**config.mk**
```make
export PLATFORM = asap7
export DESIGN_NAME = axis_slave_fifo
export DESIGN_NICKNAME = d
export VERILOG_FILES = /design/src/rtl/axis_slave_fifo.sv
export SDC_FILE = /design/constraint.sdc
export NUM_CORES = 1
export LEC_CHECK = 0
export BUFFER_PORTS_ARGS = -buffer_cell BUFx2_ASAP7_75t_R
export CAP_MARGIN = 20
export CELL_PAD_IN_SITES_DETAIL_PLACEMENT = 0
export CELL_PAD_IN_SITES_GLOBAL_PLACEMENT = 1
export CORE_ASPECT_RATIO = 0.75
export CORE_MARGIN = 0.5
export CORE_UTILIZATION = 30
export CORNER = BC
export DETAILED_ROUTE_END_ITERATION = 8
export GPL_TIMING_DRIVEN = 0
export PLACE_DENSITY = 0.58
export SLEW_MARGIN = 20
export SYNTH_ARGS = -nofsm -noshare
export SYNTH_HDL_FRONTEND = slang
export SYNTH_SLANG_ARGS = --single-unit
```
**constraint.sdc**
```tcl
# times in ps, capacitances in fF
create_clock -name clk -period 290 [get_ports clk]
set_input_delay 14.5 -clock clk [delete_from_list [all_inputs] [get_ports clk]]
set_output_delay 14.5 -clock clk [all_outputs]
set_load 1 [all_outputs]
```
**src/rtl/axis_slave_fifo.sv**
```systemverilog
// AXI4-Stream slave FIFO: buffers upstream beats and hands them to user logic
// through a registered pop port with registered occupancy/credit flags.
module axis_slave_fifo #(
    parameter int DATA_WIDTH = 32,
    parameter int DEPTH      = 16
) (
    input  logic                          clk,
    input  logic                          rst,
    input  logic                          axis_tvalid,
    output logic                          axis_tready,
    input  logic [DATA_WIDTH-1:0]         axis_tdata,
    output logic                          may_pop,
    input  logic                          pop,
    output logic [DATA_WIDTH-1:0]         data,
    output logic                          data_valid,
    output logic                          underflow,
    output logic [$clog2(DEPTH+1)-1:0]    count
);
    localparam int AW = $clog2(DEPTH);
    localparam int CW = $clog2(DEPTH + 1);

    typedef logic [CW-1:0] count_t;
    typedef logic [AW-1:0] ptr_t;

    logic [DATA_WIDTH-1:0] mem_q [DEPTH];

    ptr_t                  wr_ptr_q, wr_ptr_d;
    ptr_t                  rd_ptr_q, rd_ptr_d;
    count_t                count_q, count_d;
    logic                  tready_q, tready_d;
    logic                  may_pop_q, may_pop_d;
    logic                  data_valid_q, data_valid_d;
    logic                  underflow_q, underflow_d;
    logic [DATA_WIDTH-1:0] data_q, data_d;

    logic accept;
    logic do_pop;

    assign accept = axis_tvalid & tready_q;
    assign do_pop = pop & may_pop_q;

    always_comb begin
        // NOTE: every next-state signal gets a default first so no path infers a latch.
        wr_ptr_d     = wr_ptr_q;
        rd_ptr_d     = rd_ptr_q;
        data_d       = data_q;
        data_valid_d = do_pop;
        underflow_d  = underflow_q | (pop & ~may_pop_q);

        if (accept) begin
            wr_ptr_d = wr_ptr_q + 1'b1;
        end
        if (do_pop) begin
            rd_ptr_d = rd_ptr_q + 1'b1;
            data_d   = mem_q[rd_ptr_q];
        end

        // Flags come from the next occupancy, so tready is already low the
        // cycle after the filling accept and the FIFO can never overflow.
        count_d   = count_q + count_t'(accept) - count_t'(do_pop);
        may_pop_d = (count_d != '0);
        tready_d  = (count_d < count_t'(DEPTH));
    end

    always_ff @(posedge clk) begin
        if (rst) begin
            wr_ptr_q     <= '0;
            rd_ptr_q     <= '0;
            count_q      <= '0;
            tready_q     <= 1'b0;
            may_pop_q    <= 1'b0;
            data_valid_q <= 1'b0;
            data_q       <= '0;
            underflow_q  <= 1'b0;
        end else begin
            wr_ptr_q     <= wr_ptr_d;
            rd_ptr_q     <= rd_ptr_d;
            count_q      <= count_d;
            tready_q     <= tready_d;
            may_pop_q    <= may_pop_d;
            data_valid_q <= data_valid_d;
            data_q       <= data_d;
            underflow_q  <= underflow_d;
        end
    end

    // NOTE: storage is deliberately left out of reset; the pointers alone define validity.
    always_ff @(posedge clk) begin
        if (accept && !rst) begin
            mem_q[wr_ptr_q] <= axis_tdata;
        end
    end

    assign axis_tready = tready_q;
    assign may_pop     = may_pop_q;
    assign data        = data_q;
    assign data_valid  = data_valid_q;
    assign underflow   = underflow_q;
    assign count       = count_q;

endmodule

```
* Word-level counts from Yosys, hierarchy flattened
Memories as Yosys holds them, arrays and structs flattened. A register that Yosys moved wholly into a read port is not among the register bits. Cells that the tools add are included.
Storage, ports and cells: memory bits (writable) 512, memories kept 1, register bits after elaboration 17, word-level logic and storage cells 23, input bits 36, output and inout bits 41
Cells by class: reductions and logical operators 3, multiplexer cells 2, $lt $le $gt $ge 1, $add $sub $neg 4, bitwise gates (word level) 5
Memory list:
- mem_q | words 16, bits a word 32, rd ports 1, clocked after memory_dff 1, wr ports 1, RTL line 25 | logic [DATA_WIDTH-1:0] mem_q [DEPTH];
Operators by type and width (count):
- adder 4 x 1 -> 4 bit, second input constant | 2
- adder 5 x 1 -> 5 bit | 1
- < comparator 5 bit, second input constant | 1
- nonzero test 5 bit | 1
- subtractor 5 x 1 -> 5 bit | 1
- AND 1 bit | 3
- two-way mux 1 bit | 2
- logical AND 1 bit | 1
- zero test 1 bit | 1
- NOT 1 bit | 1
- OR 1 bit | 1

* Logic depth before layout (Yosys ltp)
Gate-level depths: netlist of run 1.
depth in word-level cells 4, mapped depth 10, depth with buffers taken out 9

* Worst setup path before layout of run 1
OpenSTA, ideal clock, no wires.
kind register to register, from register may_pop_q (netlist: may_pop), to register may_pop_q (netlist: may_pop), slack 43.8 ps, stages on the path, launching flop included 10, arrival 237.7 ps, setup time 8.5 ps, buffers on the path 1, cell sequence DFFHQNx1 > INVx2 > OA211x2 > BUFx3 > OAI21x1 > FAx1 > OR4x1 > AND3x1 > OR4x1 > OA31x2
Between the ends: word-level cells in the longest chain between the ends 3
Ends and longest elaborated chain:
- start: declaration | RTL line 31 | logic may_pop_q, may_pop_d;
- start signal: assignment | RTL line 80 | may_pop_q <= may_pop_d;
- AND 1 bit | RTL line 40 | assign do_pop = pop & may_pop_q;
- subtractor 5 x 1 -> 5 bit | RTL line 60 | count_d = count_q + count_t'(accept) - count_t'(do_pop);
- nonzero test 5 bit | RTL line 61 | may_pop_d = (count_d != '0);
No other way between the ends. A chain may end at the register's enable or synchronous reset.

* Worst setup path after layout of run 1
Ends and elaborated chain as after synthesis.

==> results of run 1 <==
[metal layers]
metal	vias up	wire length, um	track usage
M4	146	1120	0.0312
M1	10100	-	-
M6	0	1	0
M3	1391	4530	0.172
M2	14700	4740	0.252
M7	-	0	0
M5	4	155	0.00895
[final timing paths]
path,to,from,slack (ps),cells past startpoint
worst max-delay path,may_pop,may_pop,22,9
worst min-delay path,mem_q[15][24],axis_tdata[24],6,6
worst max register to register,may_pop,may_pop,22,9
worst min register to register,mem_q[1][7],mem_q[1][7],45,2
[repair_timing]
item	CTS	global route
hold endpoints to repair	535	0
hold buffers	198	0
setup endpoints to repair	0	0
setup buffers	0	0
[registers in the layout, indices dropped and copies added, names as in the netlist]
register	cells
data_valid	1
data	32
may_pop	1
mem_q	512
wr_ptr_q	4
count	5
rd_ptr_q	4
axis_tready	1
underflow	1
[cell type report]
cell class,instances,area share
multi-input cells,1838,0.428
flip-flops and latches,561,0.398
plain buffers,260,0.0544
repair buffers,274,0.0486
clock buffers,50,0.0304
well taps,281,0.0199
inverters,180,0.0193
clock inverters,6,0.00181
[power groups by stage]
stage               logic (mW)  registers, mW  clock network (mW)
floorplan                 1.62           3.83                   0
global placement          1.96           3.85                   0
detailed placement        1.97           3.86                   0
CTS                       2.03           3.75                2.30
global route              2.12           3.76                2.38
finish                    2.03           3.75                2.28
[cell usage in the layout, fill, tap and decap left out, types with 64 or more instances in the layout]
master    count
DFFHQNx1    561
OA211x2     130
BUFx2       436
NAND2x1     162
NOR2x1      487
OR3x1        67
BUFx3        66
AOI221x1     64
AND2x2      152
AO21x1      642
INVx1       176
[kinds of logic (layout without fill, tap and decap cells)]
| family | count (synthesis) | count (layout) |
|---|---|---|
| AND/OR/NAND/NOR | 921 | 921 |
| AO/OA/AOI/OAI | 909 | 909 |
| flip-flops | 561 | 561 |
| adder cells (fa/ha/maj) | 1 | 1 |
| buffers and inverters | 440 | 770 |
| XOR/XNOR | 7 | 7 |
[stage by stage]
| stage | cells | hold slack, ps | cell area [um2] | worst slack [ps] |
|---|---|---|---|---|
| CTS | 3450 | 0.227 | 411 | 21.1 |
| detailed placement | 3196 | 32.2 | 383 | 18.5 |
| floorplan | 2839 | 10.8 | 370 | 43.8 |
| finish | 3450 | 6.30 | 411 | 21.8 |
| global placement | 3196 | 32.2 | 383 | 18.0 |
| global route | 3450 | 1.25 | 411 | 14.0 |
[worst reg2reg max path, delay by kind of cell (launching register included)]
family | cells | stage delay (ps)
compound gates | 3 | 71
fa+ha+maj | 1 | 24
buf+inv | 2 | 42
flops | 1 | 49
simple gates | 3 | 81
==> flow_metrics.tcl, run 1 <==
set metrics [dict create \
    async_flop_share 0 \
    setup_viol 0 \
    ir_drop_v 0.00675 \
    clkPwrFrac 0.283 \
    synth_cell_types 33 \
    grt_overflow 0 \
    multiInputGateArea_um2 176 \
    drc 0 \
    endpoint_kind "flip-flop" \
    synthAdderAreaFrac 0.000552 \
    post_cts_resized 0 \
    outcome "finished, final reports clean" \
    seq_area_um2 164 \
    power.leakage_nw 274 \
    yosysWarnings 1 \
    initial_utilization 0.302 \
    grt_pass1_wl_um 14900 \
    die_y_um 31.4 \
    dieArea_um2 1300 \
    clock.fmax_ghz 3.73 \
    synthFlopType "DFFHQNx1" \
    cts_tree "done" \
    report.final.slew_viol_count 0 \
    place.gp.congestion 0.603 \
    ant_nets 0 \
    switching_share 0.283 \
    synth_comb_area_leader "compound AO/OA/AOI/OAI gates" \
    setup_tns_ps 0 \
    final_nets 3182 \
    cts_sinks 561 \
    postSynthAreaPerCell_um2 0.130 \
    yosys.area_share.simple 0.219 \
    path_cells "INVx2 -> OA211x2 -> BUFx3 -> OAI21x1 -> FAx1 -> OR4x1 -> AND3x1 -> OR4x1 -> OA31x2" \
    syn_inst 2839 \
    layout-drive-gt1-share 0.293 \
    seq_power_share 0.465 \
    internal-power_mw 5.78 \
    placementRows 112 \
    critPathMaxStageDelay_ps 49 \
    portBuffers 76 \
    numCtsBuffers 30 \
    cap_violations 0 \
    areaGrowthSynthToFinish_pct 11.2 \
    worstPathArrival_ps 350 \
    hp-class "in -> reg" \
    criticalPathCategory "reg -> reg" \
    synthTopCellsByCount "AO21x1 (642), DFFHQNx1 (561), NOR2x1 (487)" \
    slowest_stage "DFFHQNx1" \
    post-route-period-util 0.925 \
    finClkSkew_ps 10.1 \
    post_drt_wl_per_cell_um 3.06 \
    syn_area_um2 370 \
    synthXorXnorAreaFrac 0.00304 \
    fin_crit_ps 268 \
    max_slew_margin 0.814 \
    start_kind "flip-flop" \
    first_global_vias 23100 \
    syn-num-nets 2876 \
    cp_top_family "simple AND/OR/NAND/NOR gates" \
    track_usage 0.0947 \
    pwr-share-comb 0.252 \
    core_um2 1220 \
    clk_pin_slew_ps 16 \
    clock_latency_ps 83 \
    synth_area_leader_cell "DFFHQNx1" \
    final_util 0.336 \
    synth-compound-area-share 0.253 \
    htree_levels 1 \
    total_power_mw 8.06 \
    synth_top_cell_area_share 0.443 \
    grt_max_degree 25 \
    vias_per_cell 7.64 \
    ys_seq_elements 561 \
    yosysSeqAreaShare 0.443 \
    crit_top_cell "OR4x1" \
    nFillCells 5636 \
    yosys-top-cells-area "DFFHQNx1 (44%), AO21x1 (15%), NOR2x1 (12%), OA211x2 (4.1%), NAND2x1 (3.8%)" \
    drt_first_iter_violations 619 \
    rsz0062_at_grt "no" \
    drt_pass1_iterations 6 \
    synth.most_common_cell "AO21x1" \
    cp.required_ps 372 \
    final_hold_viol_count 0 \
    drt_wl_total_um 10600 \
    worstPathMaxFanout 10 \
    switching_power_mw 2.28 \
    p_per_area_nw_per_um2 19600 \
    place_hpwl_um 8160 \
    cts_buffer_depth 3 \
    max_slew.worst_pin.slew_ps 59.4 \
    n_antenna_cell 0 \
    die_w_um 41.5 \
    ioPinCount 77 \
    cts-root-buf "BUFx8" \
    num_vias 26400 \
    critPathBufInv 2 \
]
No activity file was read; power rests on OpenSTA's default activity.
==> run 2: changes to the inputs <==
- clock period: 290 -> 255 ps (I/O delays scaled with it)
==> run 2 against run 1 <==
  * First-iteration DRC count fell by 2.7%
  * Register-to-register slack worse by 15 ps
  * Clock skew is 0.10 ps lower
  * Clock-buffer cell count unchanged
==> flow_metrics.tcl, run 2 (same netlist as run 1, synthesis figures left out) <==
set metrics [dict create \
    core_um2 1220 \
    layout_common_cells "AO21x1 (642), DFFHQNx1 (558), NOR2x1 (487)" \
    htree_levels 1 \
    endpoint_kind "flip-flop" \
    dpl_worst_slack_ps -16.5 \
    die_y_um 31.4 \
    place.gp.congestion 0.603 \
    fin_ws_ps 7.05 \
    p_per_area_nw_per_um2 22300 \
    clock.fmax_ghz 4.03 \
    cts_buffer_depth 3 \
    grt_max_degree 25 \
    clock_latency_ps 83 \
    drt_pass1_iterations 4 \
    report.final.slew_viol_count 0 \
    drt_wl_total_um 10600 \
    num_vias 26500 \
    grt_overflow 0 \
    cts_sinks 561 \
    clk_pin_slew_ps 15 \
    die_w_um 41.5 \
    cap_violations 0 \
    hp-class "in -> reg" \
    placementRows 112 \
    grt_pass1_wl_um 14900 \
    areaGrowthSynthToFinish_pct 11.3 \
    post_drt_wl_per_cell_um 3.06 \
    max_slew_margin 0.809 \
    ant_nets 0 \
    criticalPathCategory "reg -> reg" \
    ir_drop_v 0.00767 \
    outcome "finished, final reports clean" \
    cp.required_ps 326 \
    cts_tree "done" \
    worstPathMaxFanout 10 \
    layout_commonest_cell "AO21x1" \
    final_hold_viol_count 0 \
    start_kind "flip-flop" \
    fin_crit_ps 248 \
    worstPathArrival_ps 319 \
    largest_register_ffs 512 \
    finClkSkew_ps 10.0 \
    drc 0 \
    max_slew.worst_pin.slew_ps 61.0 \
    ioPinCount 77 \
    drt_first_iter_violations 602 \
    regMostFlops "mem_q" \
    portBuffers 76 \
    post-route-period-util 0.972 \
    setup_viol 0 \
    place_hpwl_um 8160 \
    final_nets 3187 \
    vias_per_cell 7.66 \
    cts-root-buf "BUFx8" \
    track_usage 0.0947 \
    layout-drive-gt1-share 0.295 \
    initial_utilization 0.302 \
    rsz0062_at_grt "no" \
    holdWs_ps 6.83 \
    nFillCells 5633 \
    dieArea_um2 1300 \
    power.leakage_nw 275 \
    numCtsBuffers 30 \
    n_antenna_cell 0 \
    first_global_vias 23200 \
]
[run 2: changes by cell type in the layout (fill, tap and decap cells not counted)]
cell      delta
INVx4        +1
BUFx2        +1
DFFHQNx2     +3
INVx2        -1
BUFx3        +4
DFFHQNx1     -3
[run 2: area by class of cell]
type / count / area, um2 / share of cell area
clock buffer: 50 / 12.5 / 0.0304
timing repair buffer: 279 / 20.4 / 0.0495
sequential: 561 / 164 / 0.398
clock inverter: 6 / 0.744 / 0.00181
inverter: 180 / 7.98 / 0.0194
tap: 281 / 8.19 / 0.0199
multi-input combinational: 1838 / 176 / 0.427
buffer: 260 / 22.4 / 0.0543
[run 2: routing by layer]
metal,wire length [um],GRT usage,share of wire,vias to the layer above
M1,-,-,-,10100
M2,4770,0.252,0.45,14800
M3,4550,0.172,0.43,1462
M4,1090,0.0312,0.10,132
M5,153,0.00895,0.014,0
M6,0,0,0,0
M7,0,0,0,-
[run 2: power breakdown]
part	switching, mW	internal (mW)	leakage (nW)
logic	1.11	1.21	189
registers	0.267	4.00	73.2
clock network	1.22	1.38	12.6
total	2.60	6.58	275
[run 2: final timing paths]
path              cells after the start     startpoint            to  slack, ps
hold / removal                        6  axis_tdata[7]  mem_q[11][7]          7
setup reg to reg                      7    rd_ptr_q[0]       data[1]          7
hold reg to reg                       2    mem_q[1][7]   mem_q[1][7]         45
setup / recovery                      7    rd_ptr_q[0]       data[1]          7
[run 2: timing repair]
item,4_1_cts,5_1_grt
gates resized for setup,4,2
endpoints found under the hold margin,535,0
setup buffers,1,2
pin swaps,1,1
endpoints found under the setup margin,3,2
hold buffers,200,0
[run 2: critical path, stage by stage, from the launching register on]
cell      delay, ps
DFFHQNx1         39
BUFx6f           18
BUFx3            28
BUFx2            32
OA211x2          30
OR3x1            18
AO221x1          29
AND3x2           22
[run 2: metrics by stage]
| step | std cells | TNS, ps | power (mW) | cell area, um2 | util |
|---|---|---|---|---|---|
| after detailed placement | 3196 | -22.0 | 6.63 | 383 | 0.313 |
| after global placement | 3196 | -22.4 | 6.61 | 383 | 0.313 |
| after global routing | 3455 | 0 | 9.42 | 412 | 0.336 |
| after floorplan | 2839 | 0 | 6.20 | 370 | - |
| final | 3455 | 0 | 9.18 | 412 | 0.336 |
| after CTS | 3453 | 0 | 9.20 | 411 | 0.336 |
==> run 3: changes to the inputs <==
- ABC_AREA: unset -> 1
- PLACE_DENSITY: 0.58 -> 0.59
==> run 3 against run 2 <==
  * Final cell count increased by 9.8%
  * Register-to-register slack got worse by 6 ps
  * Clock-buffer cell count increased by 1
  * Critical path depth increased by 7
  * First-iteration DRC count decreased by 44%
  * Routed wire length increased by 15%
  * Flip-flop and latch count unchanged
  * Global-route usage increased by 0.92 points
  * Area after synthesis increased by 6.1%
  * Clock power increased by 4%
  * Critical path type unchanged
  * Largest cell class unchanged
  * Highest routed layer unchanged
==> flow_metrics.tcl, run 3 <==
set metrics [dict create \
    cp_top_family "simple AND/OR/NAND/NOR gates" \
    max_slew_margin 0.740 \
    n_antenna_cell 0 \
    synthTopCellsByCount "DFFHQNx1 (561), INVx1 (506), NOR2x1 (448)" \
    endpoint_kind "flip-flop" \
    cts_sinks 561 \
    critPathBufInv 3 \
    first_global_vias 22900 \
    place.gp.congestion 0.597 \
    setup_viol 0 \
    reg2reg_setup_slack_ps 1 \
    layout-drive-gt1-share 0.253 \
    yosys-top-cells-area "DFFHQNx1 (42%), NOR2x1 (10%), AO21x1 (9.0%), AOI21x1 (6.8%), OA21x2 (6.4%)" \
    cts-root-buf "BUFx8" \
    dieArea_um2 1380 \
    numCtsBuffers 31 \
    cts_tree "done" \
    largest_register_ffs 512 \
    async_flop_share 0 \
    startpoint "may_pop" \
    worstPathMaxFanout 3 \
    cp_num_cells 14 \
    holdPathStages 7 \
    core_um2 1290 \
    drc 0 \
    criticalPathCategory "reg -> reg" \
    cp.required_ps 330 \
    yosysSeqAreaShare 0.417 \
    final_nets 3516 \
    cts_buffer_depth 3 \
    drt_pass1_iterations 4 \
    drt_wl_total_um 12200 \
    cap_violations 0 \
    ioPinCount 77 \
    die_y_um 32.3 \
    clock.fmax_ghz 3.94 \
    finClkSkew_ps 11.4 \
    initial_utilization 0.303 \
    rsz0062_at_grt "yes" \
    final_hold_viol_count 0 \
    instances_no_fill 3792 \
    ys_seq_elements 561 \
    place_hpwl_um 9420 \
    regMostFlops "mem_q" \
    yosysWarnings 1 \
    synth.most_common_cell "DFFHQNx1" \
    clock_latency_ps 84 \
    path_cells "INVx2 -> NAND2x2 -> BUFx3 -> XOR2x2 -> NAND2x2 -> FAx1 -> INVx1 -> NOR2x1 -> NAND2x1 -> NAND2x1 -> XOR2x2 -> AOI21x1 -> NOR2x1 -> NAND2x1" \
    critPathMaxStageDelay_ps 43 \
    ff2ff_path_depth 14 \
    syn_area_um2 392 \
    layout_commonest_cell "DFFHQNx1" \
    report.final.slew_viol_count 0 \
    slowest_stage "DFFHQNx1" \
    drt_first_iter_violations 340 \
    final_util 0.337 \
    dp.cells 3505 \
    outcome "finished, final reports clean" \
    setup_tns_ps 0 \
    grt_overflow 0 \
    num_vias 28100 \
    fin_crit_ps 254 \
    die_w_um 42.7 \
    areaGrowthSynthToFinish_pct 11.4 \
    crit_top_cell "NAND2x1" \
    syn_inst 3142 \
    synthFlopType "DFFHQNx1" \
    ant_nets 0 \
    ir_drop_v 0.00775 \
    start_kind "flip-flop" \
    synth_top_cell_area_share 0.417 \
    synth_area_leader_cell "DFFHQNx1" \
    r2r_start "may_pop" \
    grt_pass1_wl_um 16600 \
    vias_per_cell 7.41 \
    track_usage 0.104 \
    post_drt_wl_per_cell_um 3.21 \
    postSynthAreaPerCell_um2 0.125 \
    layout_common_cells "DFFHQNx1 (560), INVx1 (504), BUFx2 (456)" \
    hp-class "in -> reg" \
    p_per_area_nw_per_um2 21000 \
    placementRows 115 \
    post-route-period-util 0.996 \
    power.leakage_nw 292 \
    max_slew.worst_pin.slew_ps 83.2 \
    syn-num-nets 3179 \
    grt_max_degree 24 \
    clk_pin_slew_ps 16 \
    holdCritStartpoint "axis_tdata[7]" \
    synth_cell_types 29 \
    portBuffers 75 \
    htree_levels 1 \
    worstPathArrival_ps 329 \
]
==> run 3: cell types whose count changed in the layout (fill, tap and decap cells not counted), sizes merged, moves of 32 or more <==
cell / before / now
AND3: 42 / 10
OA21: 34 / 245
AOI21: 1 / 230
OAI21: 4 / 201
OR3: 68 / 0
AOI221: 64 / 0
AOI22: 0 / 64
AO21: 642 / 405
NAND3: 0 / 35
OA211: 130 / 1
AND2: 152 / 5
INV: 185 / 517
NOR2: 487 / 450
AO221: 32 / 0
==> run 3: cell families (layout without fill, tap and decap cells) <==
logic type | after synthesis | count (layout) | share of synthesized area
AO/OA/AOI/OAI | 1147 | 1147 | 0.307
buffers and inverters | 748 | 1110 | 0.112
AND/OR/NAND/NOR | 680 | 680 | 0.162
flip-flops | 561 | 561 | 0.417
XOR/XNOR | 5 | 5 | 0.00205
adder cells (fa/ha/maj) | 1 | 1 | 0.000521
==> run 3: timing repair <==
action	4_1_cts	5_1_grt
setup buffers	5	1
endpoints found under the hold margin	253	0
pin swaps	7	5
gates resized for setup	6	4
hold buffers	224	0
endpoints found under the setup margin	8	9
==> run 3: where the power goes <==
group | switching, mW | total [mW] | internal, mW
Combinational | 1.47 | 2.49 | 1.01
Sequential | 0.131 | 3.98 | 3.85
Clock | 1.27 | 2.70 | 1.43
Total | 2.88 | 9.17 | 6.29
==> run 3: worst min-delay path, stage by stage <==
cell and delay [ps]:
BUFx2 10, BUFx2 12, BUFx2 12, BUFx2 12
BUFx2 12, BUFx2 15, OA21x2 17
==> run 3: through the flow <==
step | hold WS, ps | instance area, um2 | setup slack [ps] | power (mW)
CTS | 0.794 | 436 | -1.16 | 9.19
global placement | 33.1 | 406 | -38.5 | 6.49
detailed placement | 33.1 | 406 | -39.3 | 6.49
finish | 7.35 | 437 | 1.12 | 9.17
global route | 3.13 | 437 | -10.9 | 9.41
floorplan | 14.9 | 392 | 1.15 | 6.00
==> run 3: cell type report <==
cell class | count | area (um2)
fillers | 6388 | 858
inverters | 510 | 22.4
clock buffers | 51 | 12.8
plain buffers | 237 | 21.5
flip-flops and latches | 561 | 164
clock inverters | 7 | 0.758
repair buffers | 305 | 22.3
well taps | 288 | 8.40
multi-input cells | 1833 | 185
==> run 3: layer usage <==
| metal | routed length, um | track usage | vias to the layer above |
|---|---|---|---|
| M5 | 142 | 0.00814 | 0 |
| M4 | 915 | 0.0242 | 134 |
| M6 | 0 | 0 | 0 |
| M7 | 0 | 0 | - |
| M3 | 5010 | 0.178 | 1302 |
| M2 | 6090 | 0.301 | 16000 |
| M1 | - | - | 10600 |
==> run 3: worst paths after layout <==
path	end
setup reg to reg	may_pop
setup / recovery	may_pop
hold reg to reg	mem_q[15][30]
hold / removal	mem_q[11][7]
